--- src/rtl/shared_mem_arbiter.sv ---
// Round-robin arbiter sharing one single-port data memory between NCORE cores.
// One access issued per cycle; loads return after RD_LAT cycles.
module shared_mem_arbiter #(
  parameter int NCORE  = 4,
  parameter int AW     = 16,
  parameter int DW     = 16,
  parameter int RD_LAT = 1
) (
  input  logic                CLK,
  input  logic                RST,
  input  logic [NCORE-1:0]    req,
  input  logic [NCORE-1:0]    we,
  input  logic [NCORE*AW-1:0] addr,
  input  logic [NCORE*DW-1:0] wdata,
  output logic [NCORE-1:0]    gnt,
  output logic [NCORE-1:0]    rvalid,
  output logic [DW-1:0]       rdata,
  output logic [AW-1:0]       mem_addr,
  output logic [DW-1:0]       mem_wdata,
  output logic                mem_we,
  input  logic [DW-1:0]       mem_q,
  output logic [15:0]         stall_cnt
);

  localparam int IDW = $clog2(NCORE);

  logic [IDW-1:0]              rr_ptr;
  logic [IDW-1:0]              gnt_id;
  logic [NCORE-1:0]            elig;
  logic [NCORE-1:0]            win_oh;
  logic [IDW-1:0]              win_id;
  logic                        win_vld;
  logic                        stall;
  logic [RD_LAT-1:0]           sr_v;
  logic [RD_LAT-1:0][IDW-1:0]  sr_id;
  logic [DW-1:0]               rdata_q;
  int                          cand;

  // A core shown gnt this cycle still holds req, so it is masked out.
  always_comb begin
    elig    = req & ~gnt;
    win_vld = 1'b0;
    win_id  = '0;
    cand    = 0;
    for (int k = NCORE - 1; k >= 0; k--) begin
      cand = (int'(rr_ptr) + k) % NCORE;
      if (elig[cand[IDW-1:0]]) begin
        win_vld = 1'b1;
        win_id  = cand[IDW-1:0];
      end
    end
    win_oh         = '0;
    win_oh[win_id] = win_vld;
    stall          = |(req & ~gnt & ~win_oh);
  end

  always_comb begin
    rvalid                = '0;
    rvalid[sr_id[RD_LAT-1]] = sr_v[RD_LAT-1];
  end

  assign rdata = sr_v[RD_LAT-1] ? mem_q : rdata_q;

  always_ff @(posedge CLK) begin
    if (RST) begin
      gnt       <= '0;
      gnt_id    <= '0;
      mem_we    <= 1'b0;
      mem_addr  <= '0;
      mem_wdata <= '0;
      rr_ptr    <= '0;
      sr_v      <= '0;
      sr_id     <= '0;
      rdata_q   <= '0;
      stall_cnt <= '0;
    end else begin
      gnt    <= win_oh;
      mem_we <= win_vld & we[win_id];
      if (win_vld) begin
        gnt_id    <= win_id;
        mem_addr  <= addr[win_id*AW +: AW];
        mem_wdata <= wdata[win_id*DW +: DW];
        rr_ptr    <= (win_id == IDW'(NCORE - 1)) ? '0 : win_id + 1'b1;
      end
      sr_v[0]  <= (|gnt) & ~mem_we;
      sr_id[0] <= gnt_id;
      for (int k = 1; k < RD_LAT; k++) begin
        sr_v[k]  <= sr_v[k-1];
        sr_id[k] <= sr_id[k-1];
      end
      if (sr_v[RD_LAT-1])
        rdata_q <= mem_q;
      if (stall && stall_cnt != 16'hFFFF)
        stall_cnt <= stall_cnt + 16'd1;
    end
  end

endmodule

--- config.mk ---
export PLATFORM = ihp-sg13g2
export DESIGN_NAME = shared_mem_arbiter
export DESIGN_NICKNAME = d
export VERILOG_FILES = /design/src/rtl/shared_mem_arbiter.sv
export SDC_FILE = /design/constraint.sdc
export NUM_CORES = 1
export LEC_CHECK = 0
export BUFFER_PORTS_ARGS = -buffer_cell sg13g2_buf_1
export CAP_MARGIN = 15
export CORE_MARGIN = 22
export CORE_UTILIZATION = 40
export CTS_BUF_LIST = sg13g2_buf_4
export CTS_CLUSTER_SIZE = 8
export DETAILED_ROUTE_END_ITERATION = 12
export PLACE_DENSITY = 0.7
export SLEW_MARGIN = 40
export SYNTH_ARGS = -nofsm -noshare
export SYNTH_HDL_FRONTEND = slang
export SYNTH_SLANG_ARGS = --single-unit
--- constraint.sdc ---
create_clock -name CLK -period 2.3 [get_ports CLK]
set_input_delay 0.115 -clock CLK [delete_from_list [all_inputs] [get_ports CLK]]
set_output_delay 0.115 -clock CLK [all_outputs]
set_load 0.005 [all_outputs]
==> impl_results.md, run 1 <==
* Status: finished with violations
* Failing checks: fanout limit
* Clock Latency Late Sink at 290 ps
* Critical Path Fanout Max at 8
* Wl on Metal2 at 10200 microns
* HP Class: primary input to register
* Synth Area per Inst at 18.0 sq um
* Nets@finish at 904
* Overflow after GRT at 0
* Max-fanout violation count at 1
* Metal4 WL at 462 microns
* Max VDD drop at 6.12 mV
* Count of pins over their slew limit at 0
* Final Cycle Share at 76.3%
* Final Hold Fails at 0
* Critical path class: register to register
* Fin Hold WS at 32.2 ps
* Fraction of layout cells with a size suffix above 1 at 4.79%
* Crit path time final at 1760 ps
* Pre-Repair DR Iteration Count at 4
* DR vias at 3977
* Pin count of the biggest net entering global routing at 17
* Initial antenna violation count at 0
* Max Fclk at 0.570 GHz
* Dpl ws at 536 ps
* H-Tree Depth at 4
* R2r setup slk at 540 ps
* Slew @ Worst Pin at 497 ps
* Max cap viols at 0
* Critical Path AT at 1920 ps
* Critical path startpoint: gnt[3]
* Slew margin rel. at 80.2%
* Clock Skew at 4.08 ps
* Setup WS post-layout at 544 ps
* Synth top area share at 49.1%
* Port bufs at 226
* Power per cell area at 319 mW/mm^2
* Area post-placement at 0.00963 sq mm
* Fin area at 0.00998 sq mm
* Total Routing Usage GR at 7.97%
* Residual DRC count at 0
* Synthesized flop and latch total at 76
* TritonCTS clock tree: built
* Routability cong. at 0.626
* DIE HEIGHT at 182 microns
* Area grow syn2layout at 31.5%
* Core region area at 0.0187 sq mm
* Reg clk slew, reported paths at 40 ps
* CTS max path bufs at 2
* Cell Area, Synth at 0.00759 sq mm
* Cell variety after synth at 36
* Leak pwr at 585 nW
* Final Setup Violations at 0
* Vias/cell at 5.29
* Die footprint at 0.0330 sq mm
* ANT nets after route at 0
* Total power at 3.18 mW
* # IOs at 227
* Cts bufs inserted at 17
* Post-synth top area cell: dfrbpq_1
* Critical path data required time at 2470 ps
* Starting Density at 40.6%
* Ranking of synthesized cells by instance count: 76 x dfrbpq_1, 60 x nand2_1, 49 x mux2_1, 46 x a22oi_1, 24 x nand3_1
* Final WL at 19800 microns
* R2r worst-path depth at 9
* N_taps at 0
* Hpwl dp at 16800 microns
* Setup TNS at 0 ps
* Postcts setup bufs at 0
* DR WL/cell at 26.3 microns
* Most used flip-flop cell after synthesis: dfrbpq_1
* RSZ-0062 raised after global routing: false
* Top-count cell post-synth: dfrbpq_1
* Seq/Total Area, Yosys at 49.1%
* Largest cells by area after synthesis: dfrbpq_1 49%, mux2_1 12%, a22oi_1 6.6%, nand2_1 5.7%, nand3_1 2.9%
* Post-Synthesis Cells at 422
* Worst r2r src: gnt[3]
* # diodes at 0
* Worst R2R End: mem_wdata[11]
* Clock Root Buffer: buf_4
* CTS sink cnt at 76
* First-pass GRT wire length at 29300 microns
* Crit path to: mem_wdata[11]
* Drt initial violations at 220
* # rows at 36
* Nature of the critical path startpoint: register
* Die Width at 182 microns
* Metal3 routed WL at 9130 microns
* CP Capture Type: register
* Vias in the first global route at 4116
* Synth warnings at 1
critical path, stage by stage (launching register included):
cell      delay (ps)
dfrbpq_1         210
nand2b_1         100
buf_1            150
a22oi_1          120
nand4_1          280
buf_1            220
buf_1            230
mux2_1           170
a22oi_1           70
nand2_1           70
how the worst min path moves through the flow:
stage               from      endpoint  slack [ps]  depth (start not counted)
3_3_place_gp      mem_we          sr_v         270                          1
2_1_floorplan     mem_we          sr_v         250                          1
5_1_grt        wdata[39]  mem_wdata[7]         0.4                          3
6_report         addr[3]   mem_addr[3]          30                          3
4_1_cts         addr[32]   mem_addr[0]           6                          3
3_5_place_dp      mem_we          sr_v         270                          1
cell usage in the layout, fill, tap and decap left out, drive strengths merged:
master,n
nand4,11
and3,6
nor3,9
a21o,3
inv,13
and4,5
xor2,8
nand2,64
nor2b,10
nor2,14
o21ai,5
buf,279
a21oi,10
and2,22
mux2,49
dlygate4sd3,5
tiehi,76
or2,2
mux4,1
a22oi,46
xnor2,1
nand3,24
nor4,3
nand2b,5
dfrbpq,76
a221oi,5
cell families (layout without fill, tap and decap cells):
logic type,count (synthesis),after routing,synth area share [%]
AND/OR/NAND/NOR,175,175,20.8
flip-flops,76,76,49.1
AO/OA/AOI/OAI,69,69,10.0
multiplexers,50,50,12.2
buffers and inverters,42,297,6.08
XOR/XNOR,9,9,1.72
other,1,76,0.0957
cell type report:
| type | count | area [sq um] |
|---|---|---|
| sequential | 76 | 3720 |
| inverter | 9 | 50.8 |
| clock inverter | 4 | 21.8 |
| multi-input combinational | 303 | 3400 |
| clock buffer | 17 | 247 |
| fill | 1068 | 8710 |
| tie | 76 | 552 |
| timing repair buffer | 267 | 1980 |
per-stage QoR:
step / std cells / utilization, %
floorplan: 497 / -
global placement: 726 / 51.5
detailed placement: 726 / 51.5
CTS: 747 / 53.0
global route: 752 / 53.4
finish: 752 / 53.4
per-layer routing:
metal | global-route usage [%] | vias to the layer above | share of wire [%]
Metal1 | - | 2143 | -
Metal2 | 19.2 | 1736 | 51
Metal3 | 13.3 | 98 | 46
Metal4 | 0.0409 | 0 | 2.3
Metal5 | 0 | - | 0
report_power, final:
group / switching, mW / internal [mW] / total [mW]
logic: 0.290 / 0.285 / 0.575
clock network: 0.299 / 0.274 / 0.573
registers: 0.0520 / 1.98 / 2.03
total: 0.640 / 2.54 / 3.18
registers in the layout, indices dropped and copies added (netlist names):
signal and count:
mem_wdata 16, stall_cnt 16, sr_id 2, rdata_q 16
mem_addr 16, gnt_id 2, rr_ptr 2, gnt 4
sr_v 1, mem_we 1
timing repair:
action	CTS	global route
resized for setup	0	0
hold buffers	0	5
hold endpoints to repair	0	5
Note: power is estimated with default switching activity, not from simulation.
==> run 2, diff against run 1 <==
--- a/config.mk
+++ b/config.mk
@@ -12,7 +12,7 @@
 export CTS_BUF_LIST = sg13g2_buf_4
 export CTS_CLUSTER_SIZE = 8
 export DETAILED_ROUTE_END_ITERATION = 12
-export PLACE_DENSITY = 0.7
+export PLACE_DENSITY = 0.73
 export SLEW_MARGIN = 40
 export SYNTH_ARGS = -nofsm -noshare
 export SYNTH_HDL_FRONTEND = slang
==> constraint.sdc (replaced) <==
create_clock -name CLK -period 1.6 [get_ports CLK]
set_input_delay 0.08 -clock CLK [delete_from_list [all_inputs] [get_ports CLK]]
set_output_delay 0.08 -clock CLK [all_outputs]
set_load 0.005 [all_outputs]
==> impl_results.md, run 2 (synthesis results as in run 1) <==
* Status: finished with violations
* Failing checks: fanout limit
* ANT nets after route at 0 (unchanged)
* Leak pwr at 553 nW (-5.5%)
* Max-fanout violation count at 1 (unchanged)
* Power per cell area at 433 mW/mm^2 (+36%)
* Starting Density at 40.6% (unchanged)
* # IOs at 227 (unchanged)
* Routability cong. at 0.640 (+2.2%)
* Most frequent cells in the layout: 264 x buf_1, 76 x dfrbpq_1, 76 x tiehi, 60 x nand2_1, 52 x dlygate4sd3_1
* Pin count of the biggest net entering global routing at 17 (unchanged)
* Critical Path Fanout Max at 8 (unchanged)
* Initial antenna violation count at 0 (unchanged)
* CTS sink cnt at 76 (unchanged)
* # diodes at 0 (unchanged)
* Core region area at 0.0187 sq mm (unchanged)
* Vias/cell at 5.58 (+5.5%)
* Nature of the critical path startpoint: register
* Max cap viols at 0 (unchanged)
* Residual DRC count at 0 (unchanged)
* H-Tree Depth at 4 (unchanged)
* Hpwl dp at 17100 microns (+1.6%)
* Slowest-stage cell, CP: buf_1
* Placed Cells at 732 (+0.83%)
* Count of pins over their slew limit at 0 (unchanged)
* Max VDD drop at 6.03 mV (-1.5%)
* RSZ-0062 raised after global routing: false
* DR vias at 4502 (+13%)
* Crit path time final at 1510 ps (-250 ps)
* Crit path buf inv count at 3 (unchanged)
* # fillers at 1024 (-4.1%)
* Nets@finish at 959 (+6.1%)
* Final WL at 22300 microns (+13%)
* Clock Root Buffer: buf_4
* Clock Latency Late Sink at 290 ps (about the same)
* Cell family with most CP delay: buffers and inverters
* Vias in the first global route at 4416 (+7.3%)
* Fin Hold WS at 16.6 ps (-15.6 ps)
* HP Class: primary input to register
* First-pass GRT wire length at 32600 microns (+11%)
* Overflow after GRT at 0 (unchanged)
* Pre-Repair DR Iteration Count at 5 (+1)
* Max Fclk at 0.664 GHz (+17%)
* # rows at 36 (unchanged)
* Fraction of layout cells with a size suffix above 1 at 5.33% (+0.54 points)
* TritonCTS clock tree: built
* Cts bufs inserted at 17 (unchanged)
* Critical path class: register to register
* Reg clk slew, reported paths at 50 ps (about the same)
* Final Setup Violations at 0 (unchanged)
* CP Capture Type: register
* Critical path data required time at 1760 ps (-710 ps)
* Setup TNS at 0 ps (unchanged)
* Area grow syn2layout at 42.6%
* N_taps at 0 (unchanged)
* Slowest stage delay, CP at 230 ps (-50 ps)
* CTS max path bufs at 2 (unchanged)
* Total Routing Usage GR at 8.94% (+0.97 points)
* Final Cycle Share at 94.1% (+18 points)
* DR WL/cell at 27.7 microns (+5.4%)
* Storage cell area at 0.00372 sq mm (unchanged)
* Critical Path AT at 1670 ps (-250 ps)
* Commonest non-fill, non-tap cell in the layout: buf_1
* Drt initial violations at 380 (+73%)
* Final Hold Fails at 0 (unchanged)
* Die Width at 182 microns (unchanged)
* Slew @ Worst Pin at 270 ps (-227 ps)
* Crit-path cells: nor2b_2 -> buf_1 -> nand4_1 -> nand4_1 -> buf_4 -> buf_1 -> mux2_1 -> nand2_1 -> nand3_1
* Die footprint at 0.0330 sq mm (unchanged)
* Multi-input logic area at 0.00340 sq mm (+0.21%)
* DIE HEIGHT at 182 microns (unchanged)
* Slew margin rel. at 89.2% (+9.1 points)
* Port bufs at 226 (unchanged)
* Clock Skew at 6.59 ps (+2.51 ps)
* Final Instance Count excl. Fillers at 807 (+7.3%)
-- run 2: cell types whose count changed in the layout (fill, tap and decap cells not counted), sizes merged --
| cell | previous run | this run |
|---|---|---|
| buf | 279 | 287 |
| dlygate4sd3 | 5 | 52 |
-- run 2: worst register-to-register path: stages, from the launching register on --
cell and delay (ps):
dfrbpq_1 210, nor2b_2 140, buf_1 150, nand4_1 120, nand4_1 70, buf_4 130
buf_1 230, mux2_1 220, nand2_1 40, nand3_1 80
-- run 2: worst paths after layout --
path / from / slack, ps / depth (start not counted) / to
worst max-delay path: gnt[0] / 90 / 9 / mem_wdata[6]
worst min-delay path: addr[18] / 20 / 3 / mem_addr[2]
worst max register to register: gnt[0] / 90 / 9 / mem_wdata[6]
worst min register to register: mem_we / 270 / 1 / sr_v
-- run 2: area by class of cell --
cell class | count | share of cell area (%)
Multi-Input combinational cell | 303 | 31.5
Inverter | 9 | 0.469
Timing Repair Buffer | 322 | 26.1
Tie cell | 76 | 5.10
Clock inverter | 4 | 0.201
Sequential cell | 76 | 34.4
Clock buffer | 17 | 2.28
-- run 2: repair_timing --
item	4_1_cts	5_1_grt
resized for setup	0	4
hold endpoints to repair	29	5
hold buffers	47	5
setup endpoints to repair	0	28
setup buffers	0	2
-- run 2: metal layers --
metal | GRT usage (%) | vias to the layer above | wire length (microns)
Metal2 | 22.2 | 2069 | 11200
Metal3 | 14.0 | 176 | 9930
Metal5 | 0 | - | 0
Metal4 | 0.626 | 0 | 1240
Metal1 | - | 2257 | -
-- run 2: metrics by stage --
step           total power, mW  area (sq um)  util [%]  setup slack [ps]
2_1_floorplan             3.49          8130         -               389
3_3_place_gp              3.77          9680      51.8               143
3_5_place_dp              3.80          9680      51.8              69.4
4_1_cts                   4.69         10700      57.4              24.4
5_1_grt                   4.89         10800      57.9              1.19
6_report                  4.69         10800      57.9              94.6
-- run 2: power breakdown --
part	total (mW)	switching (mW)	internal (mW)
Clock	0.828	0.433	0.394
Combinational	0.933	0.446	0.487
Sequential	2.93	0.0776	2.85
==> run 3, diff against run 2 <==
--- a/config.mk
+++ b/config.mk
@@ -5,14 +5,15 @@
 export SDC_FILE = /design/constraint.sdc
 export NUM_CORES = 1
 export LEC_CHECK = 0
-export BUFFER_PORTS_ARGS = -buffer_cell sg13g2_buf_1
+export ABC_AREA = 1
+export BUFFER_PORTS_ARGS = -buffer_cell sg13g2_buf_2
 export CAP_MARGIN = 15
 export CORE_MARGIN = 22
 export CORE_UTILIZATION = 40
 export CTS_BUF_LIST = sg13g2_buf_4
 export CTS_CLUSTER_SIZE = 8
 export DETAILED_ROUTE_END_ITERATION = 12
-export PLACE_DENSITY = 0.73
+export PLACE_DENSITY = 0.72
 export SLEW_MARGIN = 40
 export SYNTH_ARGS = -nofsm -noshare
 export SYNTH_HDL_FRONTEND = slang
==> impl_results.md, run 3 <==
* Status: finished with violations
* Failing checks: fanout limit, setup timing
* Largest cells by area after synthesis: dfrbpq_1 46%, nand2_1 11%, nor2_1 6.7%, a21oi_1 6.1%, o21ai_1 3.9%
* Most used flip-flop cell after synthesis: dfrbpq_1
* Cell family with most CP delay: simple AND/OR/NAND/NOR gates
* Storage cell area at 0.00373 sq mm (+0.19%)
* Total Routing Usage GR at 8.56% (-0.38 points)
* Synthesized flop and latch total at 76 (unchanged)
* Crit path buf inv count at 4 (+1)
* H-Tree Depth at 4 (unchanged)
* Reg clk slew, reported paths at 40 ps (about the same)
* Commonest non-fill, non-tap cell in the layout: buf_2
* Synth Area per Inst at 14.1 sq um (-21%)
* Logic pwr share at 58.9% (+39 points)
* RSZ-0062 raised after global routing: true
* Slew margin rel. at 90.1% (+0.89 points)
* Max Fclk at 0.620 GHz (-6.7%)
* Cell variety after synth at 29 (-19%)
* Die Width at 186 microns (+2.5%)
* Area grow syn2layout at 58.4%
* Die footprint at 0.0347 sq mm (+5.0%)
* Wl on Metal2 at 11800 microns (+5.4%)
* Starting Density at 40.7% (+0.078 points)
* Most frequent cells in the layout: 236 x buf_2, 86 x nand2_1, 76 x tiehi, 72 x dfrbpq_1, 70 x nor2_1
* Crit path time final at 1610 ps (+108 ps)
* Max VDD drop at 12.3 mV (+100%)
* Final WL at 23600 microns (+5.6%)
* Overflow after GRT at 0 (unchanged)
* Clock Skew at 5.06 ps (-1.53 ps)
* Sequential power share at 33.1% (-29 points)
* Clock Root Buffer: buf_4
* Critical Path AT at 1780 ps (+110 ps)
* Critical path class: register to register
* HP Class: primary input to register
* Clk pwr share at 8.0% (-9.7 points)
* Synth warnings at 1 (unchanged)
* Psw at 3.64 mW (+280%)
* CP Capture Type: register
* Vias/cell at 4.96 (-11%)
* Setup WS post-layout at -13.6 ps (-108 ps)
* Pin count of the biggest net entering global routing at 17 (unchanged)
* # IOs at 227 (unchanged)
* Cell Area, Synth at 0.00809 sq mm (+6.6%)
* Vias in the first global route at 4995 (+13%)
* Seq/Total Area, Yosys at 46.0% (-3.0 points)
* Top-count cell post-synth: nand2_1
* Core region area at 0.0199 sq mm (+6.4%)
* Leak pwr at 531 nW (-3.9%)
* Slowest-stage cell, CP: dfrbpq_1
* Setup TNS at -21.5 ps (-21.5 ps)
* ANT nets after route at 0 (unchanged)
* Post-synth top area cell: dfrbpq_1
* Count of pins over their slew limit at 0 (unchanged)
* Fraction of layout cells with a size suffix above 1 at 39.8% (+35 points)
* Residual DRC count at 0 (unchanged)
* Initial antenna violation count at 0 (unchanged)
* Critical Path Fanout Max at 7 (-1)
* Fin util at 64.5% (+6.5 points)
* Nets@finish at 1131 (+18%)
* Metal3 routed WL at 11400 microns (+15%)
* Clock Latency Late Sink at 280 ps (about the same)
* Nature of the critical path startpoint: register
* Cts bufs inserted at 17 (unchanged)
* Critical path data required time at 1760 ps (about the same)
* Ranking of synthesized cells by instance count: 125 x nand2_1, 76 x dfrbpq_1, 75 x nor2_1, 54 x a21oi_1, 35 x o21ai_1
* Max-fanout violation count at 1 (unchanged)
* DR vias at 4909 (+9.0%)
* Pint at 7.29 mW (+95%)
* Synth top area share at 46.0% (-3.0 points)
* Multi-input logic area at 0.00416 sq mm (+22%)
* Slew @ Worst Pin at 247 ps (-22.3 ps)
* CTS sink cnt at 76 (unchanged)
* DIE HEIGHT at 186 microns (+2.5%)
* Most frequent CP cell: nand2_1
* First-pass GRT wire length at 32800 microns (+0.73%)
* Hpwl dp at 18600 microns (+9.0%)
* CTS max path bufs at 2 (unchanged)
* # rows at 37 (+2.8%)
* N_taps at 0 (unchanged)
* Final Setup Violations at 3 (+3)
* Metal4 WL at 458 microns (-63%)
* Drt initial violations at 152 (-60%)
* # fillers at 1068 (+4.3%)
* Port bufs at 226 (unchanged)
* Power per cell area at 853 mW/mm^2 (+97%)
* Sw Ratio at 33.3% (+13 points)
* DR WL/cell at 23.9 microns (-14%)
* Slowest stage delay, CP at 200 ps (-30 ps)
* Routability cong. at 0.648 (+1.2%)
* Max cap viols at 0 (unchanged)
* # diodes at 0 (unchanged)
* Crit-path cells: nor2_1 -> nand2_1 -> nand2_2 -> nand2_1 -> nand2_1 -> nand2_2 -> nand3_1 -> nand2_2 -> nor2_2 -> buf_2 -> buf_8 -> buf_16 -> buf_1 -> nand2_1 -> and4_1 -> a21oi_1
* TritonCTS clock tree: built
* Final Cycle Share at 101% (+6.8 points)
* Pre-Repair DR Iteration Count at 4 (-1)
* Post-Synthesis Cells at 572 (+36%)
* Final Hold Fails at 0 (unchanged)
-- run 3: cell type report --
cell class,instances,area share [%]
Timing Repair Buffer,349,30.0
Clock inverter,14,0.595
Sequential cell,76,29.1
Clock buffer,17,1.93
Inverter,29,1.60
Tie cell,76,4.31
Multi-Input combinational cell,428,32.5
-- run 3: layer usage --
| layer | track usage, % | vias up | share of wire, % |
|---|---|---|---|
| Metal5 | 0 | - | 0 |
| Metal4 | 0.0661 | 0 | 1.9 |
| Metal3 | 15.3 | 71 | 48 |
| Metal2 | 19.3 | 2115 | 50 |
| Metal1 | - | 2723 | - |
-- run 3: stage by stage --
step | std cells | hold WS [ps] | power [mW] | setup WS (ps) | cell area (sq um)
6_report | 989 | 19.3 | 10.9 | -13.6 | 12800
5_1_grt | 989 | 1.09 | 11.6 | -124 | 12800
4_1_cts | 965 | 0.262 | 9.28 | 14.1 | 11800
3_5_place_dp | 921 | 252 | 8.33 | -85.0 | 11200
3_3_place_gp | 921 | 263 | 8.30 | -62.5 | 11200
2_1_floorplan | 647 | 224 | 6.11 | 28.2 | 8630
-- run 3: what timing repair did --
action / CTS / global route
hold buffers: 11 / 9
setup buffers: 2 / 15
setup endpoints to repair: 44 / 50
cloned: 0 / 0
hold endpoints to repair: 11 / 9
pin swaps: 1 / 39
resized for setup: 7 / 123
-- run 3: power by group through the flow --
stage	logic (mW)	registers [mW]	clock network [mW]
3_5_place_dp	4.67	3.65	0
2_1_floorplan	2.48	3.62	0
5_1_grt	6.96	3.66	0.987
4_1_cts	4.75	3.62	0.908
3_3_place_gp	4.65	3.64	0
6_report	6.44	3.62	0.869
-- run 3: worst paths after layout --
path,end,slack [ps],startpoint,cells past startpoint
setup / recovery,mem_wdata[0],-10,gnt[0],16
hold / removal,rdata_q[4],20,mem_q[4],3
setup reg to reg,mem_wdata[0],-10,gnt[0],16
hold reg to reg,sr_v,260,mem_we,1
-- run 3: logic make-up (layout without fill, tap and decap cells) --
logic type / Yosys count / count (layout) / share of synthesized area (%)
other cells: 1 / 76 / 0.0897
flops: 76 / 76 / 46.0
compound gates: 105 / 105 / 12.7
buf+inv: 67 / 409 / 6.44
xor+xnor: 13 / 13 / 2.33
simple gates: 310 / 310 / 32.4
-- run 3: worst min-delay path: cells and delay by family --
kind | cells | cell delay [ps]
AND/OR/NAND/NOR | 2 | 130
buffers and inverters | 1 | 60
